$ cat src/rtl/auto_pilot.sv
// Autonomous wall-following sequencer: decide -> issue -> move -> back off -> re-align.
// Optional AUTO_BARRIER_EN: pulse place_barrier_signal on FORWARD entry after a junction decision.
module auto_pilot #(
    parameter int BACK_TIME    = 750,
    parameter int FWD_TIME     = 375,
    parameter int CNT_W        = 16,
    parameter int MOVE_TIMEOUT = 4000,
    parameter int LEFT_HAND    = 0,
    parameter int JCNT_W       = 8
) (
    input  logic              i_clk,
    input  logic              i_rst,
    input  logic              i_enable,
    input  logic              i_start,
    input  logic [3:0]        i_detector,
    output logic              o_cmd_valid,
    output logic [1:0]        o_cmd_dir,
    input  logic              i_cmd_ready,
    input  logic              i_move_done,
    output logic              o_move_forward,
    output logic              o_move_backward,
    output logic              o_place_barrier_signal,
    output logic              o_fault,
    output logic [JCNT_W-1:0] o_junction_cnt,
    output logic [3:0]        o_out_state
);

    typedef enum logic [3:0] {
        IDLE    = 4'd0,
        DECIDE  = 4'd1,
        ISSUE   = 4'd2,
        MOVING  = 4'd3,
        BACKING = 4'd4,
        FORWARD = 4'd5,
        FAULT   = 4'd6
    } state_t;

    localparam logic [CNT_W-1:0] BACK_LAST = CNT_W'(BACK_TIME - 1);
    localparam logic [CNT_W-1:0] FWD_LAST  = CNT_W'(FWD_TIME - 1);
    localparam logic [CNT_W-1:0] TO_LAST   = CNT_W'((MOVE_TIMEOUT > 0) ? MOVE_TIMEOUT - 1 : 0);

    state_t             r_state;
    state_t             w_next;
    logic [CNT_W-1:0]   r_cnt;
    logic [1:0]         r_dir;
    logic [1:0]         w_dir;
    logic [JCNT_W-1:0]  r_jcnt;
    logic               w_front_clr;
    logic               w_left_clr;
    logic               w_right_clr;
    logic               w_junc;
    logic               w_unused_back;

    assign w_front_clr   = ~i_detector[3];
    assign w_left_clr    = ~i_detector[1];
    assign w_right_clr   = ~i_detector[0];
    assign w_unused_back = i_detector[2];
    assign w_junc = (w_front_clr & w_left_clr) | (w_front_clr & w_right_clr) |
                    (w_left_clr & w_right_clr);

    // First clear direction in hand-rule order; back only when all three are blocked.
    always_comb begin
        w_dir = 2'b11;
        if (LEFT_HAND != 0) begin
            if (w_left_clr)        w_dir = 2'b01;
            else if (w_front_clr)  w_dir = 2'b00;
            else if (w_right_clr)  w_dir = 2'b10;
        end else begin
            if (w_right_clr)       w_dir = 2'b10;
            else if (w_front_clr)  w_dir = 2'b00;
            else if (w_left_clr)   w_dir = 2'b01;
        end
    end

    always_comb begin
        w_next = r_state;
        case (r_state)
            IDLE:    if (i_start) w_next = DECIDE;
            DECIDE:  w_next = ISSUE;
            ISSUE:   if (i_cmd_ready) w_next = MOVING;
            MOVING: begin
                if (i_move_done)
                    w_next = BACKING;
                else if ((MOVE_TIMEOUT != 0) && (r_cnt == TO_LAST))
                    w_next = FAULT;
            end
            BACKING: if (r_cnt == BACK_LAST) w_next = FORWARD;
            FORWARD: if (r_cnt == FWD_LAST) w_next = DECIDE;
            FAULT:   w_next = FAULT;
            default: w_next = IDLE;
        endcase
        if (!i_enable) w_next = IDLE;
    end

    always_ff @(posedge i_clk or posedge i_rst) begin
        if (i_rst) r_state <= IDLE;
        else       r_state <= w_next;
    end

    // One counter serves as watchdog in MOVING and phase timer in BACKING/FORWARD.
    always_ff @(posedge i_clk or posedge i_rst) begin
        if (i_rst)
            r_cnt <= '0;
        else if (w_next != r_state)
            r_cnt <= '0;
        else if (r_state == MOVING || r_state == BACKING || r_state == FORWARD)
            r_cnt <= r_cnt + 1'b1;
    end

    always_ff @(posedge i_clk or posedge i_rst) begin
        if (i_rst)
            r_dir <= '0;
        else if (!i_enable)
            r_dir <= '0;
        else if (r_state == DECIDE)
            r_dir <= w_dir;
    end

    always_ff @(posedge i_clk or posedge i_rst) begin
        if (i_rst)
            r_jcnt <= '0;
        else if (i_enable && r_state == DECIDE && w_junc && r_jcnt != '1)
            r_jcnt <= r_jcnt + 1'b1;
    end

`ifdef AUTO_BARRIER_EN
    logic r_junc;

    always_ff @(posedge i_clk or posedge i_rst) begin
        if (i_rst)
            r_junc <= 1'b0;
        else if (!i_enable)
            r_junc <= 1'b0;
        else if (r_state == DECIDE)
            r_junc <= w_junc;
    end

    assign o_place_barrier_signal = (r_state == FORWARD) && (r_cnt == '0) && r_junc;
`else
    assign o_place_barrier_signal = 1'b0;
`endif

    assign o_cmd_valid     = (r_state == ISSUE);
    assign o_cmd_dir       = r_dir;
    assign o_move_forward  = (r_state == FORWARD);
    assign o_move_backward = (r_state == BACKING);
    assign o_fault         = (r_state == FAULT);
    assign o_junction_cnt  = r_jcnt;
    assign o_out_state     = r_state;

endmodule

$ cat config.mk
export PLATFORM = asap7
export DESIGN_NAME = auto_pilot
export DESIGN_NICKNAME = d
export VERILOG_FILES = /design/src/rtl/auto_pilot.sv
export SDC_FILE = /design/constraint.sdc
export NUM_CORES = 1
export LEC_CHECK = 0
export BUFFER_PORTS_ARGS = -buffer_cell BUFx2_ASAP7_75t_R
export CORE_MARGIN = 1
export CORE_UTILIZATION = 57
export CORNER = WC
export CTS_BUF_LIST = BUFx16f_ASAP7_75t_R
export CTS_CLUSTER_DIAMETER = 20
export CTS_CLUSTER_SIZE = 40
export DETAILED_ROUTE_END_ITERATION = 8
export HOLD_SLACK_MARGIN = 12.0
export PLACE_DENSITY = 0.81
export SYNTH_ARGS = -nofsm -noshare
export SYNTH_HDL_FRONTEND = slang
export SYNTH_SLANG_ARGS = --single-unit
$ cat constraint.sdc
# times in ps, capacitances in fF
create_clock -name i_clk -period 550 [get_ports i_clk]
set_clock_uncertainty 10 [all_clocks]
set_input_delay 110 -clock i_clk [delete_from_list [all_inputs] [get_ports i_clk]]
set_output_delay 110 -clock i_clk [all_outputs]
set_load 1 [all_outputs]
==> results of run 1 <==
-- through the flow --
stage / area, µm² / setup WS [ps]
3_5_place_dp: 30.50 / 49.85
5_1_grt: 32.21 / 36.50
3_3_place_gp: 30.50 / 48.72
6_report: 32.21 / 46.91
4_1_cts: 32.21 / 48.34
2_1_floorplan: 27.57 / 60.69
-- cell usage in the layout, fill, tap and decap left out, types with 2 or more instances in the layout --
master,instances
NOR2x1,6
INVx1,20
XOR2x2,4
NAND2x1,8
OR3x1,16
OR2x2,5
AO21x1,6
OR5x1,2
DFFASRHQNx1,29
AND5x1,11
OA21x2,2
AND3x1,6
AND4x1,12
AND2x2,2
BUFx2,36
XNOR2x2,8
INVx2,3
OR4x1,8
OAI21x1,8
TIEHIx1,29
BUFx16f,5
OA211x2,2
TIELOx1,2
-- worst paths after layout --
kind | slack [ps] | end | depth (start not counted)
min in group asynchronous | 98 | o_junction_cnt[4] | 2
worst min register to register | 84 | o_junction_cnt[7] | 1
worst min-delay path | 84 | o_junction_cnt[7] | 1
max in group asynchronous | 391 | r_cnt[6] | 2
worst max-delay path | 47 | r_cnt[13] | 6
worst max register to register | 47 | r_cnt[13] | 6
-- where the power goes --
group | switching (µW) | internal [µW] | total, µW
sequential | 6.78 | 39.8 | 46.6
clock | 20.6 | 49.4 | 70.1
combinational | 21.5 | 18.0 | 39.8
-- cell type report --
cell class,count,area [µm²],share of cell area (%)
Multi-Input combinational cell,118,12.96,40.24
Sequential cell,29,10.99,34.13
Timing Repair Buffer,36,2.624,8.148
Clock buffer,5,1.604,4.980
Tap cell,48,1.400,4.346
Tie cell,31,1.356,4.210
Inverter,23,1.166,3.622
Clock inverter,2,0.1021,0.3169
-- per-layer routing --
metal | vias to the layer above | wire [µm] | GRT usage, %
M6 | 0 | 0 | 0
M4 | 19 | 45 | 2.627
M2 | 1057 | 172 | 17.49
M7 | - | 0 | 0
M5 | 0 | 15 | 3.199
M3 | 117 | 226 | 16.12
M1 | 737 | - | -
-- cells by family (layout without fill, tap and decap cells) --
group,count (synthesis),in the layout,share of synthesized area (%)
simple gates,83,83,31.65
other cells,2,31,0.3326
compound gates,21,21,9.146
flops,29,29,41.80
buf+inv,34,66,8.592
xor+xnor,13,13,7.982
fa+ha+maj,1,1,0.4989
-- flip-flops by register name (all words and copies together), names as in the netlist --
name            flops
r_cnt              16
o_junction_cnt      8
o_cmd_dir           2
o_out_state         3
==> out/metrics.yaml, run 1 <==
status:
  run_status: "finished, final reports clean"
cts:
  clk_path_buf_depth: 2
  cts_setup_buffers: 0
  clk_pin_slew_worst_paths_ps: 13
  cts_max_level: 2
  cts_made_buffers: 5
  cts_tree: "done"
  cts_resized: 0
  numClockSinks: 29
  cts_root_buffer: "BUFx16f"
  ctsHoldBuffers: 0
  clock_latency_ps: 54
sta:
  timing.setup.tns_ps: 0
  hold_violations: 0
  period_minus_slack_ps: 503.1
  finalMaxSlewViolations: 0
  fmax_ghz: 1.988
  setup_viol: 0
  max_slew_margin_pct: 38.90
  rsz0062_at_grt: "no"
  tightestPinTransition_ps: 195.5
  finalCritPeriodShare_pct: 91.47
  timing.hold.ws_ps: 84.05
critical_path:
  crit_required_ps: 559
  critical_path.startpoint: "o_out_state[2]"
  critical_path.endpoint_type: "flop"
  path_cells: "BUFx2 > AND4x2 > OA31x2 > AOI211x1 > XNOR2x2 > AND5x1"
  critPathArrivalTime_ps: 512
  crit_family: "simple AND/OR/NAND/NOR gates"
  critPathBufInv: 1
  cpPeakStageDelay_ps: 115
  r2r-start: "o_out_state[2]"
  path_class: "flop to flop"
  cp_max_fo: 16
  crit_path_start_kind: "flop"
  critPathSlowestCell: "DFFASRHQNx1"
cells_and_area:
  fin_cells: 292
  areaGrowthSynthToFinish_pct: 22.45
  drive_above_1_share_pct: 31.56
  post-route-util_pct: 73.63
  layout.nets: 254
  num_antenna_cells: 0
  fillers: 222
worst_hold_path:
  hold_class: "flop to flop"
  min-delay-start: "o_junction_cnt[7]"
synth:
  syn_area_um2: 26.30
  postSynthCellCount: 183
  synth_seq_cells: 29
  synth_common_cells: "29 x DFFASRHQNx1, 20 x INVx1, 16 x OR3x1"
  synthArstFlopShare_pct: 100.0
  synth.most_common_cell: "DFFASRHQNx1"
  yosysTopAreaCellShare_pct: 41.80
  synth-main-ff-cell: "DFFASRHQNx1"
  syn_avg_cell_area_um2: 0.1437
  yosysWarnings: 1
  synthTopCellsByArea: "DFFASRHQNx1 42%, OR3x1 5.3%, AND5x1 4.9%"
  yosysSeqAreaShare_pct: 41.80
  synth_top_area_cell: "DFFASRHQNx1"
  ys_types: 39
placement:
  dp_cells: 285
  gp_congestion: 0.5153
  io_buffer_count: 25
  dpl.hpwl_um: 335.7
detailed_routing:
  drt_iter0_markers: 31
  drc_errors: 0
  first_pass_iters: 2
  drtAntennaViolNets: 0
  wirelength_um: 459
  routed_via_density: 6.610
  dr_total_vias: 1930
  wl_per_cell_um: 1.572
die:
  core_area_um2: 43.74
  fp.dieArea_um2: 77.30
  die_h_um: 8.792
  io_pins: 29
  start_util_pct: 60.13
  rows: 24
  die_x_um: 8.792
power_and_ir_drop:
  ir_worst_vdd_v: 0.001723
  p_leak_uw: 0.3428
  powerDensity_nw_per_um2: 4861
  p_total_uw: 156.5
grt:
  grt_overflow: 0
  grt_start_max_net_pins: 30
  grt_first_pass_wirelength_um: 797
  grt_pass1_vias: 1812
  grtUsageTotal_pct: 8.066
run:
  drv_cap: 0
(Power assumes the default switching activity.)
==> run 2, diff against run 1 <==
--- a/config.mk
+++ b/config.mk
@@ -6,15 +6,14 @@
 export NUM_CORES = 1
 export LEC_CHECK = 0
 export BUFFER_PORTS_ARGS = -buffer_cell BUFx2_ASAP7_75t_R
-export CORE_MARGIN = 1
-export CORE_UTILIZATION = 57
+export CORE_UTILIZATION = 45
 export CORNER = WC
 export CTS_BUF_LIST = BUFx16f_ASAP7_75t_R
 export CTS_CLUSTER_DIAMETER = 20
 export CTS_CLUSTER_SIZE = 40
 export DETAILED_ROUTE_END_ITERATION = 8
 export HOLD_SLACK_MARGIN = 12.0
-export PLACE_DENSITY = 0.81
+export PLACE_DENSITY = 0.67
 export SYNTH_ARGS = -nofsm -noshare
 export SYNTH_HDL_FRONTEND = slang
 export SYNTH_SLANG_ARGS = --single-unit
==> run 2 against run 1 <==
Against the previous run: critical path depth unchanged; core utilization is 17 points lower; maximum frequency is 0.25% lower; final area is 0.72% higher; via count decreased by 2.6%; combinational power hardly changed; routed wire length is 8.1% higher; hold slack worse by 1.5 ps; register-to-register slack about the same; clock-buffer cell count unchanged; die area increased by 20%.
==> out/metrics.yaml, run 2 (synthesized netlist as in run 1, its figures left out) <==
cells_and_area:
  final_cell_mix: "35 x BUFx2, 29 x DFFASRHQNx1, 29 x TIEHIx1, 20 x INVx1, 16 x OR3x1"
  ff_latch_area_um2: 10.99  # unchanged
  fillers: 317  # +43%
  top_register: "r_cnt"
  largest_reg_flops: 16  # unchanged
  num_antenna_cells: 0  # unchanged
  multiInputGateArea_um2: 12.96  # unchanged
  layout_commonest_cell: "BUFx2"
  areaGrowthSynthToFinish_pct: 23.34
  fin_cells: 300  # +2.7%
  drive_above_1_share_pct: 31.56  # unchanged
  layout.nets: 253  # -0.39%
sta:
  period_minus_slack_ps: 504.3  # +1.247 ps
  finalCritPeriodShare_pct: 91.70  # +0.23 points
  tightestPinTransition_ps: 203.6  # +8.059 ps
  fin_ws_ps: 45.67  # -1.247 ps
  max_slew_margin_pct: 36.38  # -2.5 points
  hold_violations: 0  # unchanged
  fmax_ghz: 1.983  # -0.25%
  rsz0062_at_grt: "no"
  setup_viol: 0  # unchanged
  timing.setup.tns_ps: 0  # unchanged
  finalMaxSlewViolations: 0  # unchanged
detailed_routing:
  drtAntennaViolNets: 0  # unchanged
  drc_errors: 0  # unchanged
  first_pass_iters: 3  # +1
  routed_via_density: 6.263  # -5.2%
  wl_per_cell_um: 1.653  # +5.2%
  drt_iter0_markers: 43  # +39%
  dr_total_vias: 1879  # -2.6%
  wirelength_um: 496  # +8.1%
placement:
  dpl.hpwl_um: 347.3  # +3.5%
  io_buffer_count: 25  # unchanged
  gp_congestion: 0.5551  # +7.7%
  dp_slack_ps: 47.89  # -1.955 ps
  dp_cells: 292  # +2.5%
power_and_ir_drop:
  p_seq_share_pct: 29.4  # -0.4 points
  powerDensity_nw_per_um2: 4906  # +0.93%
  pwr-share-comb_pct: 25.1  # -0.3 points
  p_leak_uw: 0.3423  # -0.14%
  net-switching-power_uw: 50.94  # +4.1%
  p_sw_share_pct: 32.00  # +0.74 points
  clockPowerShare_pct: 45.5  # +0.7 points
  internal-power_uw: 107.9  # +0.57%
  ir_worst_vdd_v: 0.001594  # -7.5%
cts:
  numClockSinks: 29  # unchanged
  clk_pin_slew_worst_paths_ps: 13  # about the same
  clk_path_buf_depth: 2  # unchanged
  ctsHoldBuffers: 0  # unchanged
  cts_tree: "done"
  cts_made_buffers: 5  # unchanged
  cts_resized: 0  # unchanged
  clock_latency_ps: 55  # about the same
  cts_max_level: 2  # unchanged
  cts_root_buffer: "BUFx16f"
  cts_setup_buffers: 0  # unchanged
die:
  fp.dieArea_um2: 93.03  # +20%
  core_area_um2: 57.56  # +32%
  die_x_um: 9.645  # +9.7%
  io_pins: 29  # unchanged
  rows: 28  # +17%
  die_h_um: 9.645  # +9.7%
  start_util_pct: 45.69  # -14 points
critical_path:
  crit_path_start_kind: "flop"
  crit_required_ps: 561  # about the same
  critPathArrivalTime_ps: 515  # +3 ps
  critPathBufInv: 0  # -1
  cpPeakStageDelay_ps: 114  # about the same
  path_class: "flop to flop"
  critical_path.endpoint_type: "flop"
  crit_family: "simple AND/OR/NAND/NOR gates"
  critPathSlowestCell: "DFFASRHQNx1"
  path_cells: "OR4x1 > OR2x2 > AO21x1 > OR5x1 > XOR2x2 > AND4x1"
  cp_max_fo: 5  # -11
grt:
  grt_start_max_net_pins: 30  # unchanged
  grt_overflow: 0  # unchanged
  grt_first_pass_wirelength_um: 811  # +1.8%
  grt_pass1_vias: 1750  # -3.4%
  grtUsageTotal_pct: 7.042  # -1.0 points
run:
  drv_cap: 0  # unchanged
worst_hold_path:
  hold_class: "flop to flop"
status:
  run_status: "finished, final reports clean"
run 2: changes by cell type in the layout (fill, tap and decap cells not counted), sizes merged:
cell / before / now
BUF: 41 / 40
INV: 25 / 26
run 2: final timing paths:
path	endpoint	slack, ps	startpoint	cells after the start
worst max-delay path	r_cnt[15]	46	r_cnt[7]	6
worst min-delay path	o_junction_cnt[7]	83	o_junction_cnt[7]	1
worst max register to register	r_cnt[15]	46	r_cnt[7]	6
worst min register to register	o_junction_cnt[7]	83	o_junction_cnt[7]	1
max in group asynchronous	r_cnt[1]	387	i_rst	2
min in group asynchronous	o_junction_cnt[2]	95	i_rst	2
run 2: power by group through the flow:
stage	Combinational (µW)	Clock, µW	Sequential, µW
after floorplan	34.4	0	45.0
after global placement	40.0	0	47.2
after detailed placement	40.1	0	47.2
after CTS	40.3	72.9	46.7
after global routing	42.3	74.7	47.2
final	40.0	72.4	46.8
run 2: metrics by stage:
step                      hold slack [ps]  total power (µW)  util [%]  instance area [µm²]
after floorplan                     76.48             79.38         -                27.57
after global placement              81.63             87.15     53.27                30.66
after detailed placement            82.52             87.32     53.27                30.66
after CTS                           82.66             159.9     56.36                32.44
after global routing                85.63             164.1     56.36                32.44
final                               82.53             159.2     56.36                32.44
run 2: worst register-to-register path, stage delays in order, from the launching register on:
cell and delay [ps]:
DFFASRHQNx1 114, OR4x1 82, OR2x2 43, AO21x1 45, OR5x1 79, XOR2x2 53, AND4x1 44
run 2: per-layer routing:
layer,wire length [µm],share of wire [%],up-vias,track usage [%]
M3,237,48,76,13.65
M1,-,-,737,-
M4,39,7.9,19,2.540
M2,201,41,1047,15.50
M5,18,3.6,0,2.838
M6,0,0,0,0
M7,0,0,-,0
run 2: final cells by class:
class                   count  area share, %
clock inverters             3         0.5393
repair buffers             35          7.865
clock buffers               5          4.944
inverters                  23          3.596
tie cells                  31          4.180
flip-flops and latches     29          33.89
multi-input cells         118          39.95
well taps                  56          5.034
==> run 3, diff against run 2 <==
--- a/config.mk
+++ b/config.mk
@@ -6,14 +6,15 @@
 export NUM_CORES = 1
 export LEC_CHECK = 0
 export BUFFER_PORTS_ARGS = -buffer_cell BUFx2_ASAP7_75t_R
-export CORE_UTILIZATION = 45
+export CAP_MARGIN = 25
+export CORE_UTILIZATION = 55
 export CORNER = WC
 export CTS_BUF_LIST = BUFx16f_ASAP7_75t_R
 export CTS_CLUSTER_DIAMETER = 20
 export CTS_CLUSTER_SIZE = 40
 export DETAILED_ROUTE_END_ITERATION = 8
 export HOLD_SLACK_MARGIN = 12.0
-export PLACE_DENSITY = 0.67
+export PLACE_DENSITY = 0.78
 export SYNTH_ARGS = -nofsm -noshare
 export SYNTH_HDL_FRONTEND = slang
 export SYNTH_SLANG_ARGS = --single-unit
==> run 3 against run 2 <==
Against the previous run: worst setup slack lost 1.0 ps; die area fell by 15%; non-clock buffer count down 1; core utilization grew 13 points; register-to-register slack about the same; routed wire length down 7.5%; critical endpoint unchanged; first-iteration DRC count down 30%; combinational power barely moved.
==> out/metrics.yaml, run 3 (synthesized netlist as in run 1, its figures left out) <==
power_and_ir_drop:
  internal-power_uw: 107.2  # -0.59%
  powerDensity_nw_per_um2: 4861  # -0.92%
  ir_worst_vdd_v: 0.002303  # +44%
  clockPowerShare_pct: 44.8  # -0.7 points
  p_seq_share_pct: 29.6  # +0.2 points
  pwr-share-comb_pct: 25.6  # +0.5 points
  p_total_uw: 156.1  # -1.9%
  p_leak_uw: 0.3397  # -0.76%
  net-switching-power_uw: 48.55  # -4.7%
  p_sw_share_pct: 31.10  # -0.91 points
critical_path:
  critPathSlowestCell: "DFFASRHQNx1"
  r2r.worst_path.cells: 6  # unchanged
  critPathArrivalTime_ps: 516  # about the same
  path_cells: "OR4x1 > OR2x2 > AO21x1 > OR5x1 > XOR2x2 > AND4x1"
  cpPeakStageDelay_ps: 114  # about the same
  critical_path.endpoint_type: "flop"
  crit_required_ps: 560  # about the same
  crit_path_start_kind: "flop"
  crit_family: "simple AND/OR/NAND/NOR gates"
  cp_max_fo: 5  # unchanged
  critPathBufInv: 0  # unchanged
  path_class: "flop to flop"
  crit_cells: 6  # unchanged
cells_and_area:
  num_antenna_cells: 0  # unchanged
  top_register: "r_cnt"
  areaGrowthSynthToFinish_pct: 22.12
  layout.nets: 252  # -0.40%
  drive_above_1_share_pct: 30.99  # -0.57 points
  ff_latch_area_um2: 10.99  # unchanged
  multiInputGateArea_um2: 12.96  # unchanged
  layout_commonest_cell: "BUFx2"
  largest_reg_flops: 16  # unchanged
  final_cell_mix: "34 x BUFx2, 29 x DFFASRHQNx1, 29 x TIEHIx1, 20 x INVx1, 16 x OR3x1"
  fillers: 255  # -20%
detailed_routing:
  dr_total_vias: 1876  # -0.16%
  drtAntennaViolNets: 0  # unchanged
  wl_per_cell_um: 1.572  # -4.9%
  first_pass_iters: 4  # +1
  drc_errors: 0  # unchanged
  drt_iter0_markers: 30  # -30%
  routed_via_density: 6.425  # +2.6%
  wirelength_um: 459  # -7.5%
grt:
  grtUsageTotal_pct: 7.782  # +0.74 points
  grt_pass1_vias: 1752  # +0.11%
  grt_overflow: 0  # unchanged
  grt_first_pass_wirelength_um: 777  # -4.2%
  grt_start_max_net_pins: 30  # unchanged
worst_hold_path:
  hold_class: "flop to flop"
  holdPathStages: 1  # unchanged
die:
  start_util_pct: 56.82  # +11 points
  fp.dieArea_um2: 79.48  # -15%
  io_pins: 29  # unchanged
  core_area_um2: 46.29  # -20%
  rows: 25  # -11%
  die_h_um: 8.915  # -7.6%
  die_x_um: 8.915  # -7.6%
cts:
  clk_path_buf_depth: 2  # unchanged
  cts_resized: 0  # unchanged
  clk_pin_slew_worst_paths_ps: 13  # about the same
  cts_made_buffers: 5  # unchanged
  cts_root_buffer: "BUFx16f"
  clock_latency_ps: 54  # about the same
  cts_tree: "done"
  cts_setup_buffers: 0  # unchanged
  ctsHoldBuffers: 0  # unchanged
  cts_max_level: 2  # unchanged
  numClockSinks: 29  # unchanged
sta:
  hold_violations: 0  # unchanged
  tightestPinTransition_ps: 188.8  # -14.77 ps
  period_minus_slack_ps: 505.4  # +1.018 ps
  finalMaxSlewViolations: 0  # unchanged
  finalCritPeriodShare_pct: 91.88  # +0.19 points
  setup_viol: 0  # unchanged
  fmax_ghz: 1.979  # -0.20%
  rsz0062_at_grt: "no"
  max_slew_margin_pct: 41.00  # +4.6 points
  timing.setup.tns_ps: 0  # unchanged
placement:
  gp_congestion: 0.5349  # -3.6%
  io_buffer_count: 25  # unchanged
  dpl.hpwl_um: 330.9  # -4.7%
run:
  drv_cap: 0  # unchanged
status:
  run_status: "finished, final reports clean"
[run 3: cell count changes in the layout (fill, tap and decap cells not counted), sizes merged]
cell | previous run | this run
INV | 26 | 25
BUF | 40 | 39
[run 3: final cells by class]
type	instances	share of cell area (%)
clock buffer	5	4.993
clock inverter	2	0.3177
inverter	23	3.631
multi-input combinational	118	40.35
sequential	29	34.23
tap	50	4.539
tie	31	4.222
timing repair buffer	34	7.717
[run 3: path summary, 6_finish.rpt]
path	start	endpoint	slack, ps
hold reg to reg	o_junction_cnt[7]	o_junction_cnt[7]	82
setup reg to reg	r_cnt[7]	r_cnt[15]	45
min in group asynchronous	i_rst	o_cmd_dir[1]	97
hold / removal	o_junction_cnt[7]	o_junction_cnt[7]	82
setup / recovery	r_cnt[7]	r_cnt[15]	45
max in group asynchronous	i_rst	r_cnt[7]	394
[run 3: power by group through the flow]
stage                     combinational, µW  sequential, µW  clock [µW]
after floorplan                        34.4            45.0           0
after global placement                 40.0            46.5           0
after detailed placement               40.2            46.5           0
after CTS                              40.2            46.2        70.4
after global routing                   42.4            46.7        72.4
final                                  39.9            46.3        69.9
[run 3: routing by layer]
layer | global-route usage (%) | routed length [µm] | share of wire (%)
M2 | 16.56 | 164 | 36
M3 | 15.38 | 226 | 49
M4 | 3.095 | 52 | 11
M5 | 3.022 | 15 | 3.3
M6 | 0 | 0 | 0
M7 | 0 | 0 | 0
[run 3: through the flow]
stage                     std cells  area (µm²)  setup WS, ps  utilization, %  hold slack [ps]
after floorplan                 212       27.57         60.69               -            76.48
after global placement          285       30.41         47.32           65.70            81.54
after detailed placement        285       30.41         46.00           65.70            82.00
after CTS                       292       32.12         44.10           69.39            82.16
after global routing            292       32.12         35.00           69.39            86.93
final                           292       32.12         44.65           69.39            82.45
